**src/rtl/fetch_ctrl_if.sv**
```systemverilog
// rtl/fetch_ctrl_if.sv - fetch controller bus: instruction-memory port, redirect, and the instruction output
interface fetch_ctrl_if #(
    parameter int PC_WIDTH = 10
);
    logic                imem_req;
    logic [PC_WIDTH-1:0] imem_addr;
    logic                imem_gnt;
    logic                imem_rvalid;
    logic [31:0]         imem_rdata;
    logic                redirect;
    logic [PC_WIDTH-1:0] redirect_pc;
    logic                stall;
    logic                inst_valid;
    logic [31:0]         inst;
    logic [PC_WIDTH-1:0] inst_pc;

    modport master (
        output imem_req, imem_addr, inst_valid, inst, inst_pc,
        input  imem_gnt, imem_rvalid, imem_rdata, redirect, redirect_pc, stall
    );

    modport slave (
        input  imem_req, imem_addr, inst_valid, inst, inst_pc,
        output imem_gnt, imem_rvalid, imem_rdata, redirect, redirect_pc, stall
    );
endinterface

```
**src/rtl/fetch_ctrl.sv**
```systemverilog
// rtl/fetch_ctrl.sv - single-outstanding instruction fetch with a 2-entry buffer and redirect squash
module fetch_ctrl #(
    parameter int                  PC_WIDTH = 10,
    parameter logic [PC_WIDTH-1:0] BOOT_PC  = '0
) (
    input  logic          clk,
    input  logic          rst,
    fetch_ctrl_if.master  bus
);
    typedef enum logic [1:0] {S_IDLE, S_REQ, S_RESP, S_FULL} state_t;

    state_t              r_state, w_state_nxt;
    logic [PC_WIDTH-1:0] r_pc, w_pc_nxt;
    logic [PC_WIDTH-1:0] r_inflight, w_inflight_nxt;
    logic                r_squash, w_squash_nxt;
    logic [31:0]         r_word  [2];
    logic [PC_WIDTH-1:0] r_waddr [2];
    logic                r_head;
    logic [1:0]          r_count;
    logic                w_push, w_pop, w_flush, w_tail;

    assign w_flush = bus.redirect;
    assign w_tail  = r_head ^ r_count[0];

    always_ff @(posedge clk) begin
        if (rst) begin
            r_state    <= S_IDLE;
            r_pc       <= BOOT_PC;
            r_inflight <= '0;
            r_squash   <= 1'b0;
        end else begin
            r_state    <= w_state_nxt;
            r_pc       <= w_pc_nxt;
            r_inflight <= w_inflight_nxt;
            r_squash   <= w_squash_nxt;
        end
    end

    always_comb begin
        w_state_nxt    = r_state;
        w_pc_nxt       = r_pc;
        w_inflight_nxt = r_inflight;
        w_squash_nxt   = r_squash;
        w_push         = 1'b0;
        w_pop          = (r_count != 2'd0) && !bus.stall && !bus.redirect;
        case (r_state)
            S_IDLE: begin
                w_state_nxt = S_REQ;
                if (bus.redirect) w_pc_nxt = bus.redirect_pc;
            end
            S_REQ: begin
                if (bus.redirect) begin
                    w_pc_nxt = bus.redirect_pc;
                    if (bus.imem_gnt) begin
                        w_squash_nxt = 1'b1;
                        w_state_nxt  = S_RESP;
                    end
                end else if (bus.imem_gnt) begin
                    w_inflight_nxt = r_pc;
                    w_pc_nxt       = r_pc + PC_WIDTH'(1);
                    w_state_nxt    = S_RESP;
                end
            end
            S_RESP: begin
                if (bus.redirect) begin
                    w_pc_nxt = bus.redirect_pc;
                    if (bus.imem_rvalid) begin
                        w_squash_nxt = 1'b0;
                        w_state_nxt  = S_REQ;
                    end else begin
                        w_squash_nxt = 1'b1;
                    end
                end else if (bus.imem_rvalid) begin
                    if (r_squash) begin
                        w_squash_nxt = 1'b0;
                        w_state_nxt  = S_REQ;
                    end else begin
                        w_push = 1'b1;
                        // count is at most 1 here, so after the push it stays below 2 only with a pop or from empty
                        w_state_nxt = (w_pop || r_count == 2'd0) ? S_REQ : S_FULL;
                    end
                end
            end
            S_FULL: begin
                if (bus.redirect) begin
                    w_pc_nxt    = bus.redirect_pc;
                    w_state_nxt = S_REQ;
                end else if (w_pop) begin
                    w_state_nxt = S_REQ;
                end
            end
            default: w_state_nxt = S_IDLE;
        endcase
    end

    always_ff @(posedge clk) begin
        if (rst) begin
            r_count    <= 2'd0;
            r_head     <= 1'b0;
            r_word[0]  <= '0;
            r_word[1]  <= '0;
            r_waddr[0] <= '0;
            r_waddr[1] <= '0;
        end else if (w_flush) begin
            r_count <= 2'd0;
            r_head  <= 1'b0;
        end else begin
            if (w_push) begin
                r_word[w_tail]  <= bus.imem_rdata;
                r_waddr[w_tail] <= r_inflight;
            end
            if (w_pop) r_head <= ~r_head;
            case ({w_push, w_pop})
                2'b10:   r_count <= r_count + 2'd1;
                2'b01:   r_count <= r_count - 2'd1;
                default: r_count <= r_count;
            endcase
        end
    end

    assign bus.imem_req   = (r_state == S_REQ);
    assign bus.imem_addr  = r_pc;
    assign bus.inst_valid = (r_count != 2'd0);
    assign bus.inst       = r_word[r_head];
    assign bus.inst_pc    = r_waddr[r_head];
endmodule

```
**src/flat_wrapper.sv**
```systemverilog
// flat-port wrapper written by rule: the top's interface ports become plain ports
module fetch_ctrl_flat 
#(
    parameter int                  PC_WIDTH = 10,
    parameter logic [PC_WIDTH-1:0] BOOT_PC  = '0
)
  (clk, rst, bus_imem_req, bus_imem_addr, bus_inst_valid, bus_inst, bus_inst_pc, bus_imem_gnt, bus_imem_rvalid, bus_imem_rdata, bus_redirect, bus_redirect_pc, bus_stall);
  fetch_ctrl_if #(.PC_WIDTH(PC_WIDTH)) bus_i ();
  input  logic clk;
  input  logic rst;
  output wire logic [$bits(bus_i.imem_req)-1:0] bus_imem_req;
  output wire logic [$bits(bus_i.imem_addr)-1:0] bus_imem_addr;
  output wire logic [$bits(bus_i.inst_valid)-1:0] bus_inst_valid;
  output wire logic [$bits(bus_i.inst)-1:0] bus_inst;
  output wire logic [$bits(bus_i.inst_pc)-1:0] bus_inst_pc;
  input wire logic [$bits(bus_i.imem_gnt)-1:0] bus_imem_gnt;
  input wire logic [$bits(bus_i.imem_rvalid)-1:0] bus_imem_rvalid;
  input wire logic [$bits(bus_i.imem_rdata)-1:0] bus_imem_rdata;
  input wire logic [$bits(bus_i.redirect)-1:0] bus_redirect;
  input wire logic [$bits(bus_i.redirect_pc)-1:0] bus_redirect_pc;
  input wire logic [$bits(bus_i.stall)-1:0] bus_stall;
  assign bus_imem_req = bus_i.imem_req;
  assign bus_imem_addr = bus_i.imem_addr;
  assign bus_inst_valid = bus_i.inst_valid;
  assign bus_inst = bus_i.inst;
  assign bus_inst_pc = bus_i.inst_pc;
  assign bus_i.imem_gnt = bus_imem_gnt;
  assign bus_i.imem_rvalid = bus_imem_rvalid;
  assign bus_i.imem_rdata = bus_imem_rdata;
  assign bus_i.redirect = bus_redirect;
  assign bus_i.redirect_pc = bus_redirect_pc;
  assign bus_i.stall = bus_stall;
  fetch_ctrl #(.PC_WIDTH(PC_WIDTH), .BOOT_PC(BOOT_PC)) u_core (.clk(clk), .rst(rst), .bus(bus_i));
endmodule
```
**config.mk**
```make
export PLATFORM = ihp-sg13g2
export DESIGN_NAME = fetch_ctrl_flat
export DESIGN_NICKNAME = d
export VERILOG_FILES = /design/src/rtl/fetch_ctrl_if.sv /design/src/rtl/fetch_ctrl.sv /design/src/flat_wrapper.sv
export SDC_FILE = /design/constraint.sdc
export NUM_CORES = 1
export LEC_CHECK = 0
export ABC_CLOCK_PERIOD_IN_PS = 1000
export BUFFER_PORTS_ARGS = -buffer_cell sg13g2_buf_1
export CAP_MARGIN = 20
export CORE_MARGIN = 22
export CORE_UTILIZATION = 52
export DETAILED_ROUTE_END_ITERATION = 10
export GPL_TIMING_DRIVEN = 0
export PLACE_DENSITY = 0.86
export SETUP_SLACK_MARGIN = 0.3
export SLEW_MARGIN = 20
export SYNTH_ARGS = -nofsm -noshare
export SYNTH_HDL_FRONTEND = slang
export SYNTH_SLANG_ARGS = --single-unit
```
**constraint.sdc**
```tcl
create_clock -name clk -period 1 [get_ports clk]
set_clock_uncertainty 0.05 [all_clocks]
set_input_delay 0.25 -clock clk [delete_from_list [all_inputs] [get_ports clk]]
set_output_delay 0.25 -clock clk [all_outputs]
set_load 0.01 [all_outputs]
```
# ---- Word-level counts from Yosys, hierarchy flattened
# Memories as Yosys holds them, arrays and structs flattened. A register that Yosys moved wholly into a read port is not among the register bits.
# Cells that the tools add are included.
dict set report op_classes {
  add_sub_neg 3
  n_eq_ne 12
  muxes 40
  bitwise 3
  reduce_logical 18
}
# op count
set op_table {}
lappend op_table {{two-way mux 10 bit} 4}
lappend op_table {{two-way mux 32 bit} 1}
lappend op_table {{OR reduction 32 bit} 1}
lappend op_table {{two-way mux 1 bit} 23}
lappend op_table {{case mux 10 bit (2 select lines)} 1}
lappend op_table {{two-way mux 2 bit} 8}
lappend op_table {{adder 10 x 1 -> 10 bit (second input constant)} 1}
lappend op_table {{OR reduction 10 bit} 1}
lappend op_table {{case mux 2 bit (4 select lines)} 1}
lappend op_table {{== test 2 bit (second input constant)} 3}
lappend op_table {{!= test 2 x 1 -> 1 bit (second input constant)} 3}
lappend op_table {{AND reduction 3 bit} 2}
lappend op_table {{nonzero test 2 bit} 3}
lappend op_table {{== test 2 x 1 -> 1 bit (second input constant)} 2}
lappend op_table {{zero test 2 bit} 2}
lappend op_table {{case mux 2 bit (2 select lines)} 1}
lappend op_table {{AND reduction 4 bit} 1}
lappend op_table {{!= test 3 x 1 -> 1 bit (second input constant)} 1}
lappend op_table {{!= test 3 x 2 -> 1 bit (second input constant)} 1}
lappend op_table {{!= test 3 bit (second input constant)} 1}
lappend op_table {{OR reduction 3 bit} 1}
lappend op_table {{adder 2 x 1 -> 2 bit (second input constant)} 1}
lappend op_table {{logical AND 1 bit} 2}
lappend op_table {{zero test 1 bit} 2}
lappend op_table {{other kinds (8)} 9}
dict set report word_totals {
  regBits 26
  ramBits 84
  output_inout_bits 54
  wordCells 84
  mem_count 2
}
# name depth width read_ports rd_ports_with_merged_regs write_ports line_no
set mem_list {}
lappend mem_list {u_core.r_word 2 32 1 1 2 fetch_ctrl.sv:16} ;# logic [31:0] r_word [2];
lappend mem_list {u_core.r_waddr 2 10 1 1 2 fetch_ctrl.sv:17} ;# logic [PC_WIDTH-1:0] r_waddr [2];

# ---- Depth between registers and ports, before layout
# Gate-level depths: netlist of run 1.
dict set report depth {
  depth_word 10
  mapped_depth 7
}

# ---- Least setup slack after synthesis of run 1
# Ideal clock, no wire load.
dict set report synth_timing {
  path_kind {input-to-reg}
  start {input bus_redirect}
  end {memory u_core.r_waddr[0][0]}
  setup_time_ps 132
  arrival_ps 867
  path_slack_ps -50
  stages 7
  path_buffers 3
  path_cell_list {or2_1 > buf_2 > or3_1 > buf_8 > buf_16 > nand2_2 > a21oi_2}
}
# item line_no
set synth_rtl {}
lappend synth_rtl {{from (decl)} flat_wrapper.sv:19} ;# input wire logic [$bits(bus_i.redirect)-1:0] bus_redirect;
lappend synth_rtl {{to (decl)} fetch_ctrl.sv:17}

==> results of run 1 <==
==> worst max path at each step <==
stage	end	slack, ns
detailed placement	u_core.r_word[1][6]	-0.53
global route	bus_inst_pc[0]	-0.37
CTS	bus_inst[9]	-0.33
floorplan	u_core.r_waddr[0][0]	-0.04
global placement	u_core.r_state[0]	-0.20
finish	bus_inst[25]	-0.33
==> state kept, by name, summed over array words and instances (netlist names), named ones only <==
signal,count
u_core.r_inflight,10
u_core.bus.imem_addr,10
u_core.r_head,1
u_core.r_squash,1
u_core.r_count,2
u_core.r_waddr,20
u_core.r_state,2
u_core.r_word,64
==> through the flow <==
| step | utilization [%] | setup TNS [ns] |
|---|---|---|
| 2_1_floorplan | - | -2.625 |
| 3_3_place_gp | 61.05 | -15.64 |
| 3_5_place_dp | 62.24 | -50.23 |
| 4_1_cts | 75.59 | -26.18 |
| 5_1_grt | 77.92 | -35.96 |
| 6_report | 77.92 | -31.53 |
==> cell usage after synthesis (3+ instances only) <==
cell type,n
a21oi_1,25
a21oi_2,80
buf_1,14
buf_16,16
buf_2,9
buf_4,3
buf_8,5
dfrbpq_1,111
inv_1,10
mux2_1,42
nand2_1,23
nand2_2,160
nand2b_1,4
nand3_1,6
nand3b_1,4
nor2_1,10
nor3_1,7
nor4_1,3
o21ai_1,21
or3_1,6
xnor2_1,11
==> layer usage <==
metal | vias to the layer above | GRT usage [%] | part of all wire, %
Metal5 | - | 0 | 0.035
Metal4 | 2 | 0.5006 | 6.4
Metal1 | 2621 | - | -
Metal3 | 260 | 14.29 | 38
Metal2 | 2737 | 27.46 | 56
==> critical path: cells and delay by family, from the launching register on <==
family	cells	cell delay, ns
mux	1	0.18
buf+inv	4	0.34
flops	1	0.21
==> layout make-up <==
type,instances,share of cell area [%]
Multi-Input combinational cell,411,30.33
Tie cell,111,4.728
Clock inverter,1,0.03195
Timing Repair Buffer,220,19.80
Clock buffer,31,4.995
Inverter,10,0.3514
Sequential cell,111,32.06
Buffer,47,7.710
==> power by group <==
part	internal (W)	switching [W]
clock	0.00256	0.00139
combinational	0.000306	0.000392
sequential	0.00608	0.0000393
==> cells by family (layout without fill, tap and decap cells) <==
logic type / after synthesis / count (layout)
mux: 42 / 42
compound gates: 128 / 128
simple gates: 229 / 229
xor+xnor: 12 / 12
other cells: 1 / 111
flops: 111 / 111
buf+inv: 57 / 309
==> placed cells by master, fill, tap and decap left out <==
master	Yosys	layout
a21o_1	2	2
a21oi_1	25	7
a21oi_2	80	98
and3_1	1	1
and4_1	1	1
buf_1	14	122
buf_16	16	65
buf_2	9	58
buf_4	3	8
buf_8	5	45
dfrbpq_1	111	98
dfrbpq_2	0	13
inv_1	10	8
inv_2	0	3
mux2_1	42	42
nand2_1	23	4
nand2_2	160	179
nand2b_1	4	3
nand2b_2	0	1
nand3_1	6	6
nand3b_1	4	4
nor2_1	10	5
nor2_2	0	5
nor3_1	7	3
nor3_2	2	6
nor4_1	3	1
nor4_2	1	3
o21ai_1	21	21
or2_1	1	1
or3_1	6	6
tiehi	1	111
xnor2_1	11	11
xor2_1	1	1
==> what timing repair did <==
item,CTS,global route
endpoints found under the setup margin,165,165
resized for setup,204,45
setup buffers,68,15
pin swaps,63,45
==> flow_summary.toml, run 1 <==
[run_status]
status = "finished, violations left"
violations = "max-fanout violations, negative setup slack"

[detailed_routing]
routed_wl_um = 31020
drcViolationCount = 0
first_pass_iters = 5
wl_metal2_um = 17310
metal4_length_um = 1984
drt-initial-drc-count = 516
ant_nets = 0
via_per_inst = 5.966
vias = 5620
wl_metal3_um = 11710
detail_route.wl_per_cell_um = 32.93

[timing]
rsz0062_at_grt = "yes"
drv_fanout = 1
tightest_slew_ns = 0.3279
finalCriticalPeriod_ns = 1.335
final_max_slew_viol_count = 0
timing.final.crit_share_pct = 133.5
fmax_ghz = 0.7493
relSlewSlack_pct = 86.92
hold_viol = 0
setup_ws_ns = -0.3345
whs_ns = 0.08406
setup_viol = 151

[floorplanning]
start_util_pct = 52.58
core.rowCount = 39
tap_cells = 0
ios = 102
die_area_um2 = 37130
die_height_um = 192.7
coreArea_um2 = 21870
die_w_um = 192.7

[worst_setup_path]
crit_top_cell = "buf_16"
critPathCaptureType = "output port"
crit_slowest_cell = "dfrbpq_2"
r2r_setup_slack_ns = -0.26
startpoint_type = "flip-flop"
timing.rr.start = "u_core.r_count[0]"
critPathKind = "flip-flop to output port"
crit_fanout = 8
crit_chain = "buf_16, buf_16, buf_16, mux2_1, buf_2"
worstPathRequired_ns = 0.70
r2r-end = "u_core.r_waddr[1][1]"
worstRegToRegCells = 10
cpPeakStageDelay_ns = 0.21
cp_data_arrival_time_ns = 1.03

[finish]
multi_input_area_um2 = 5167
fin_cells = 942
diodes = 0
fin_area_um2 = 17040
final_net_count = 977
fillers = 709
layout-drive-gt1-share_pct = 51.38
area_delta_synth_final_pct = 48.20
regArea_um2 = 5461

[power_and_ir_drop]
power_leakage_nw = 512.3
vdd_drop_max_uv = 10440
power.density_nw_per_um2 = 631.8
finalPower_w = 0.01076

[job]
maxCapViolCount = 0

[placed_design]
dpl-instance-area_um2 = 13610
hpwl_um = 18140
dp_cells = 827
port_buffers = 101
place_congestion = 0.5152
dp_worst_setup_slack_ns = -0.5336

[global_route]
grt_pass1_vias = 5605
grt_pass1_wl_um = 41850
grt_max_degree = 17
grt.overflow.total = 0
globalRouteTotalUtil_pct = 10.16
antenna_found_initial = 0

[synthesis]
yosys_warnings = 1
synth_compound_area_share_pct = 13.95
syn_area_per_cell_um2 = 19.82
syn_area_um2 = 11500
synth_xor_area_share_pct = 1.515
synth_top_cell_area_share_pct = 47.30
synth_area_leaders = "dfrbpq_1 47%, nand2_2 15%, a21oi_2 10%"
muxShareOfSynthArea_pct = 6.629
synth_cell_types = 29
yosys_most_used_dff = "dfrbpq_1"
synth-seq-area-share_pct = 47.30
yosys.area_share.simple_pct = 20.75
ys_ff_latch = 111
synth_comb_area_leader = "simple AND/OR/NAND/NOR gates"
synth_top_cell_by_area = "dfrbpq_1"
syn_inst = 580

[clocking]
cts_buffer_depth = 2
ctsHoldBuffers = 0
clk_latency_ns = 0.30
ctsHtreeMaxLevel = 4
cts_sinks = 111
clk_pin_slew_ns = 0.03
cts_tree = "done"
clockRootBuffer = "buf_8"
numCtsBuffers = 17

[hold_path]
min_path_cells = 3
min_from = "bus_imem_rdata[24]"
hold_path_class = "input pin to flip-flop"
whs_endpoint = "u_core.r_word[0][24]"
(Power assumes the default switching activity.)
==> run 2, diff against run 1 <==
--- a/config.mk
+++ b/config.mk
@@ -5,7 +5,7 @@
 export SDC_FILE = /design/constraint.sdc
 export NUM_CORES = 1
 export LEC_CHECK = 0
-export ABC_CLOCK_PERIOD_IN_PS = 1000
+export ABC_CLOCK_PERIOD_IN_PS = 1120
 export BUFFER_PORTS_ARGS = -buffer_cell sg13g2_buf_1
 export CAP_MARGIN = 20
 export CORE_MARGIN = 22
==> constraint.sdc (replaced) <==
create_clock -name clk -period 1.12 [get_ports clk]
set_clock_uncertainty 0.05 [all_clocks]
set_input_delay 0.28 -clock clk [delete_from_list [all_inputs] [get_ports clk]]
set_output_delay 0.28 -clock clk [all_outputs]
set_load 0.01 [all_outputs]
==> flow_summary.toml, run 2 (synthesized netlist as in run 1, its figures left out) <==
[timing]
drv_fanout = 1
fmax_ghz = 0.7274
setup_viol = 138
relSlewSlack_pct = 87.67
tightest_slew_ns = 0.3092
hold_viol = 0
setup_ws_ns = -0.2547
finalCriticalPeriod_ns = 1.375
rsz0062_at_grt = "yes"
timing.final.crit_share_pct = 122.7
whs_ns = 0.1178
final_max_slew_viol_count = 0

[placed_design]
dpl-instance-area_um2 = 13580
place_congestion = 0.5126
hpwl_um = 18400
port_buffers = 101

[floorplanning]
die_w_um = 192.7
start_util_pct = 52.58
core.rowCount = 39
die_area_um2 = 37130
die_height_um = 192.7
tap_cells = 0
ios = 102
coreArea_um2 = 21870

[global_route]
grt_max_degree = 17
grt_pass1_wl_um = 43620
grt_pass1_vias = 5638
antenna_found_initial = 0
globalRouteTotalUtil_pct = 10.76
grt.overflow.total = 0

[clocking]
clk_pin_slew_ns = 0.03
cts_sinks = 111
cts_buffer_depth = 2
cts_tree = "done"
clk_latency_ns = 0.31
ctsHoldBuffers = 0
ctsHtreeMaxLevel = 4
numCtsBuffers = 17
clockRootBuffer = "buf_8"

[worst_setup_path]
cp_data_arrival_time_ns = 1.04
startpoint_type = "flip-flop"
timing.rr.start = "u_core.r_count[0]"
crit_fanout = 8
critPathCaptureType = "output port"
worstPathRequired_ns = 0.79
worstRegToRegCells = 10
critPathKind = "flip-flop to output port"
r2r_setup_slack_ns = -0.24
r2r-end = "u_core.r_word[0][11]"

[power_and_ir_drop]
power_leakage_nw = 504.0
seq_power_share_pct = 56.5
clockPowerShare_pct = 36.6
p_int_w = 0.008014
combPwrFrac_pct = 6.9
p_switching_w = 0.001653
sw_frac_of_total_pct = 17.09
vdd_drop_max_uv = 6994
power.density_nw_per_um2 = 559.9

[finish]
final_common_cell = "nand2_2"
layout-drive-gt1-share_pct = 52.26
diodes = 0
largest_register_ffs = 64
final_net_count = 988
reg_top3 = "u_core.r_word x64, u_core.r_waddr x20"
area_delta_synth_final_pct = 50.19
regMostFlops = "u_core.r_word"
layout_common_cells = "179 x nand2_2, 123 x buf_1, 111 x tiehi"
fin_area_um2 = 17270

[detailed_routing]
ant_nets = 0
drt-initial-drc-count = 454
first_pass_iters = 4
vias = 5814
via_per_inst = 6.101
detail_route.wl_per_cell_um = 33.97
routed_wl_um = 32380
drcViolationCount = 0

[run_status]
violations = "max-fanout violations, negative setup slack"
status = "finished, violations left"

[job]
maxCapViolCount = 0

[hold_path]
hold_path_class = "input pin to flip-flop"
min_from = "bus_imem_rdata[4]"
min_path_cells = 3
whs_endpoint = "u_core.r_word[1][4]"
[run 2: power groups by stage]
| stage | Combinational (W) | Sequential, W | Clock (W) |
|---|---|---|---|
| 5_1_grt | 0.000707 | 0.00546 | 0.00370 |
| 2_1_floorplan | 0.000222 | 0.00550 | 0 |
| 3_3_place_gp | 0.000351 | 0.00551 | 0 |
| 4_1_cts | 0.000578 | 0.00546 | 0.00349 |
| 3_5_place_dp | 0.000379 | 0.00551 | 0 |
| 6_report | 0.000669 | 0.00546 | 0.00354 |
[run 2: how the worst max path moves through the flow]
stage | startpoint | endpoint | slack (ns) | cells past startpoint
4_1_cts | flip-flop | bus_inst[26] | -0.25 | 5
3_5_place_dp | bus_imem_rvalid | u_core.r_word[0][30] | -0.42 | 9
3_3_place_gp | rst | u_core.bus.imem_addr[8] | -0.1 | 4
6_report | flip-flop | bus_inst[26] | -0.25 | 5
5_1_grt | flip-flop | bus_inst[26] | -0.30 | 5
2_1_floorplan | bus_redirect | u_core.r_waddr[0][0] | 0.05 | 7
[run 2: critical path, cell delays in order, from the launching register on]
cell and delay (ns):
dfrbpq_2 0.21, buf_16 0.10, buf_16 0.07, buf_16 0.07, mux2_1 0.18, buf_2 0.10
[run 2: cell type report]
type / instances / area (µm²)
Sequential cell: 111 / 5461
Multi-Input combinational cell: 411 / 5195
Fill cell: 703 / 4600
Timing Repair Buffer: 231 / 3587
Buffer: 47 / 1303
Clock buffer: 31 / 851.0
Tie cell: 111 / 805.6
Inverter: 10 / 58.06
Clock inverter: 1 / 5.443
[run 2: routing by layer]
| metal | global-route usage (%) | up-vias | wire (µm) |
|---|---|---|---|
| Metal4 | 0.1709 | 6 | 2756 |
| Metal2 | 30.12 | 2790 | 17450 |
| Metal1 | - | 2650 | - |
| Metal3 | 14.61 | 368 | 12120 |
| Metal5 | 0 | - | 44 |
[run 2: stage by stage]
step           util [%]  setup WS, ns  TNS [ns]  power (W)  instances
6_report          78.96       -0.2547    -22.04   0.009667        953
5_1_grt           78.96       -0.3011    -29.29   0.009866        953
4_1_cts           76.50       -0.2499    -13.19   0.009526        935
3_5_place_dp      62.11       -0.4178    -36.49   0.005889        827
3_3_place_gp      60.92      -0.09923    -6.574   0.005858        791
2_1_floorplan         -       0.05102         0   0.005725        690
[run 2: what timing repair did]
action / in CTS / in global routing
pin swaps: 77 / 49
setup endpoints to repair: 163 / 165
resized for setup: 233 / 43
setup buffers: 76 / 18
cloned: 0 / 0
==> run 3, diff against run 2 <==
==> constraint.sdc (replaced) <==
create_clock -name clk -period 1.12 [get_ports clk]
set_clock_uncertainty 0.05 [all_clocks]
set_input_delay 0.28 -clock clk [delete_from_list [all_inputs] [get_ports clk]]
set_output_delay 0.28 -clock clk [all_outputs]
set_load 0.1 [all_outputs]
==> flow_summary.toml, run 3 (synthesized netlist as in run 1, its figures left out) <==
[worst_setup_path]
critPathKind = "flip-flop to output port"
worstPathRequired_ns = 0.79
cp_data_arrival_time_ns = 1.10
critPathCaptureType = "output port"
startpoint_type = "flip-flop"
r2r_setup_slack_ns = -0.23
timing.rr.start = "u_core.r_state[1]"
r2r-end = "u_core.r_waddr[0][8]"
worstRegToRegCells = 10
crit_fanout = 6

[timing]
final_max_slew_viol_count = 0
setup_ws_ns = -0.3058
setup_viol = 152
rsz0062_at_grt = "yes"
setup_tns_ns = -28.28
hold_viol = 0
tightest_slew_ns = 0.3285
finalCriticalPeriod_ns = 1.426
timing.final.crit_share_pct = 127.3
drv_fanout = 1
fmax_ghz = 0.7014
relSlewSlack_pct = 86.90

[floorplanning]
die_w_um = 192.7
tap_cells = 0
ios = 102
die_height_um = 192.7
core.rowCount = 39
die_area_um2 = 37130
coreArea_um2 = 21870
start_util_pct = 52.58

[hold_path]
min_path_cells = 3
whs_endpoint = "u_core.r_word[1][23]"
hold_path_class = "input pin to flip-flop"
min_from = "bus_imem_rdata[23]"

[clocking]
cts_tree = "done"
cts_buffer_depth = 2
clk_latency_ns = 0.30
cts_sinks = 111
clockRootBuffer = "buf_8"
clk_pin_slew_ns = 0.03
ctsHoldBuffers = 0
ctsHtreeMaxLevel = 4
numCtsBuffers = 17

[finish]
largest_register_ffs = 64
final_net_count = 975
layout_common_cells = "178 x nand2_2, 111 x tiehi, 100 x buf_1"
diodes = 0
layout-drive-gt1-share_pct = 58.30
final_core_util_pct = 84.34
area_delta_synth_final_pct = 60.42
fillers = 582
reg_top3 = "u_core.r_word x64, u_core.r_waddr x20"
fin_area_um2 = 18440
final_common_cell = "nand2_2"
regMostFlops = "u_core.r_word"

[global_route]
antenna_found_initial = 0
grt_max_degree = 17
globalRouteTotalUtil_pct = 11.35
grt.overflow.total = 0
grt_pass1_vias = 5855
grt_pass1_wl_um = 45880

[run_status]
status = "finished, violations left"
violations = "max-fanout violations, negative setup slack"

[detailed_routing]
first_pass_iters = 5
drcViolationCount = 0
detail_route.wl_per_cell_um = 38.68
vias = 5982
ant_nets = 0
drt-initial-drc-count = 680
via_per_inst = 6.364
routed_wl_um = 36360

[job]
maxCapViolCount = 0

[placed_design]
hpwl_um = 18110
dpl-instance-area_um2 = 13660
port_buffers = 101
place_congestion = 0.5448

[power_and_ir_drop]
power_leakage_nw = 479.2
finalPower_w = 0.009946
power.density_nw_per_um2 = 539.3
vdd_drop_max_uv = 15570
## run 3: cell types whose count changed in the layout (fill, tap and decap cells not counted), moves of 3 or more
| cell | delta |
|---|---|
| a21oi_1 | +3 |
| a21oi_2 | -3 |
| buf_1 | -23 |
| buf_16 | +22 |
| buf_2 | -41 |
| buf_4 | +5 |
| buf_8 | +24 |
| mux2_1 | -42 |
| mux2_2 | +42 |
## run 3: critical path, cell delays in order (launching register included)
cell      delay [ns]
dfrbpq_2        0.21
buf_16          0.10
buf_16          0.07
buf_1           0.09
mux2_2          0.20
buf_8           0.11
## run 3: timing repair
action	in CTS	in global routing
endpoints found under the hold margin	0	0
pin swaps	57	47
gates cloned	0	0
resized for setup	324	71
setup buffers	56	25
setup endpoints to repair	162	165
## run 3: how the worst max path moves through the flow
stage                       startpoint                 endpoint  depth (start not counted)  slack (ns)
2_1_floorplan  u_core.bus.imem_addr[2]  u_core.bus.imem_addr[8]                          5      -0.004
3_3_place_gp                 flip-flop             bus_inst[31]                          4       -0.09
3_5_place_dp           bus_imem_rvalid     u_core.r_word[0][27]                          9       -0.46
4_1_cts                      flip-flop             bus_inst[31]                          5       -0.31
5_1_grt                      flip-flop             bus_inst[31]                          5       -0.37
6_report                     flip-flop             bus_inst[16]                          5       -0.31
## run 3: power by group
group | total, W | switching [W] | internal [W]
combinational | 0.000884 | 0.000509 | 0.000374
clock | 0.00359 | 0.00131 | 0.00228
sequential | 0.00547 | 0.0000425 | 0.00543
total | 0.00995 | 0.00186 | 0.00809
## run 3: per-layer routing
metal | vias up | wire length [µm] | global-route usage [%]
Metal1 | 2617 | - | -
Metal2 | 2952 | 19170 | 29.67
Metal3 | 404 | 13670 | 15.84
Metal4 | 9 | 3470 | 1.722
Metal5 | - | 43 | 0
## run 3: layout make-up
| cell class | count | area, µm² | share of cell area (%) |
|---|---|---|---|
| repair buffers | 218 | 4678 | 25.36 |
| multi-input cells | 411 | 5264 | 28.54 |
| tie cells | 111 | 805.6 | 4.368 |
| clock buffers | 31 | 851.0 | 4.614 |
| inverters | 10 | 65.32 | 0.3542 |
| flip-flops and latches | 111 | 5463 | 29.62 |
| clock inverters | 1 | 5.443 | 0.02952 |
| plain buffers | 47 | 1310 | 7.104 |
## run 3: metrics by stage
stage / hold slack, ns / worst slack [ns] / std cells
floorplan: 0.2284 / -0.003516 / 690
global placement: 0.2365 / -0.09350 / 791
detailed placement: 0.2403 / -0.4554 / 827
CTS: 0.09311 / -0.3067 / 915
global route: 0.09043 / -0.3651 / 940
finish: 0.1176 / -0.3058 / 940
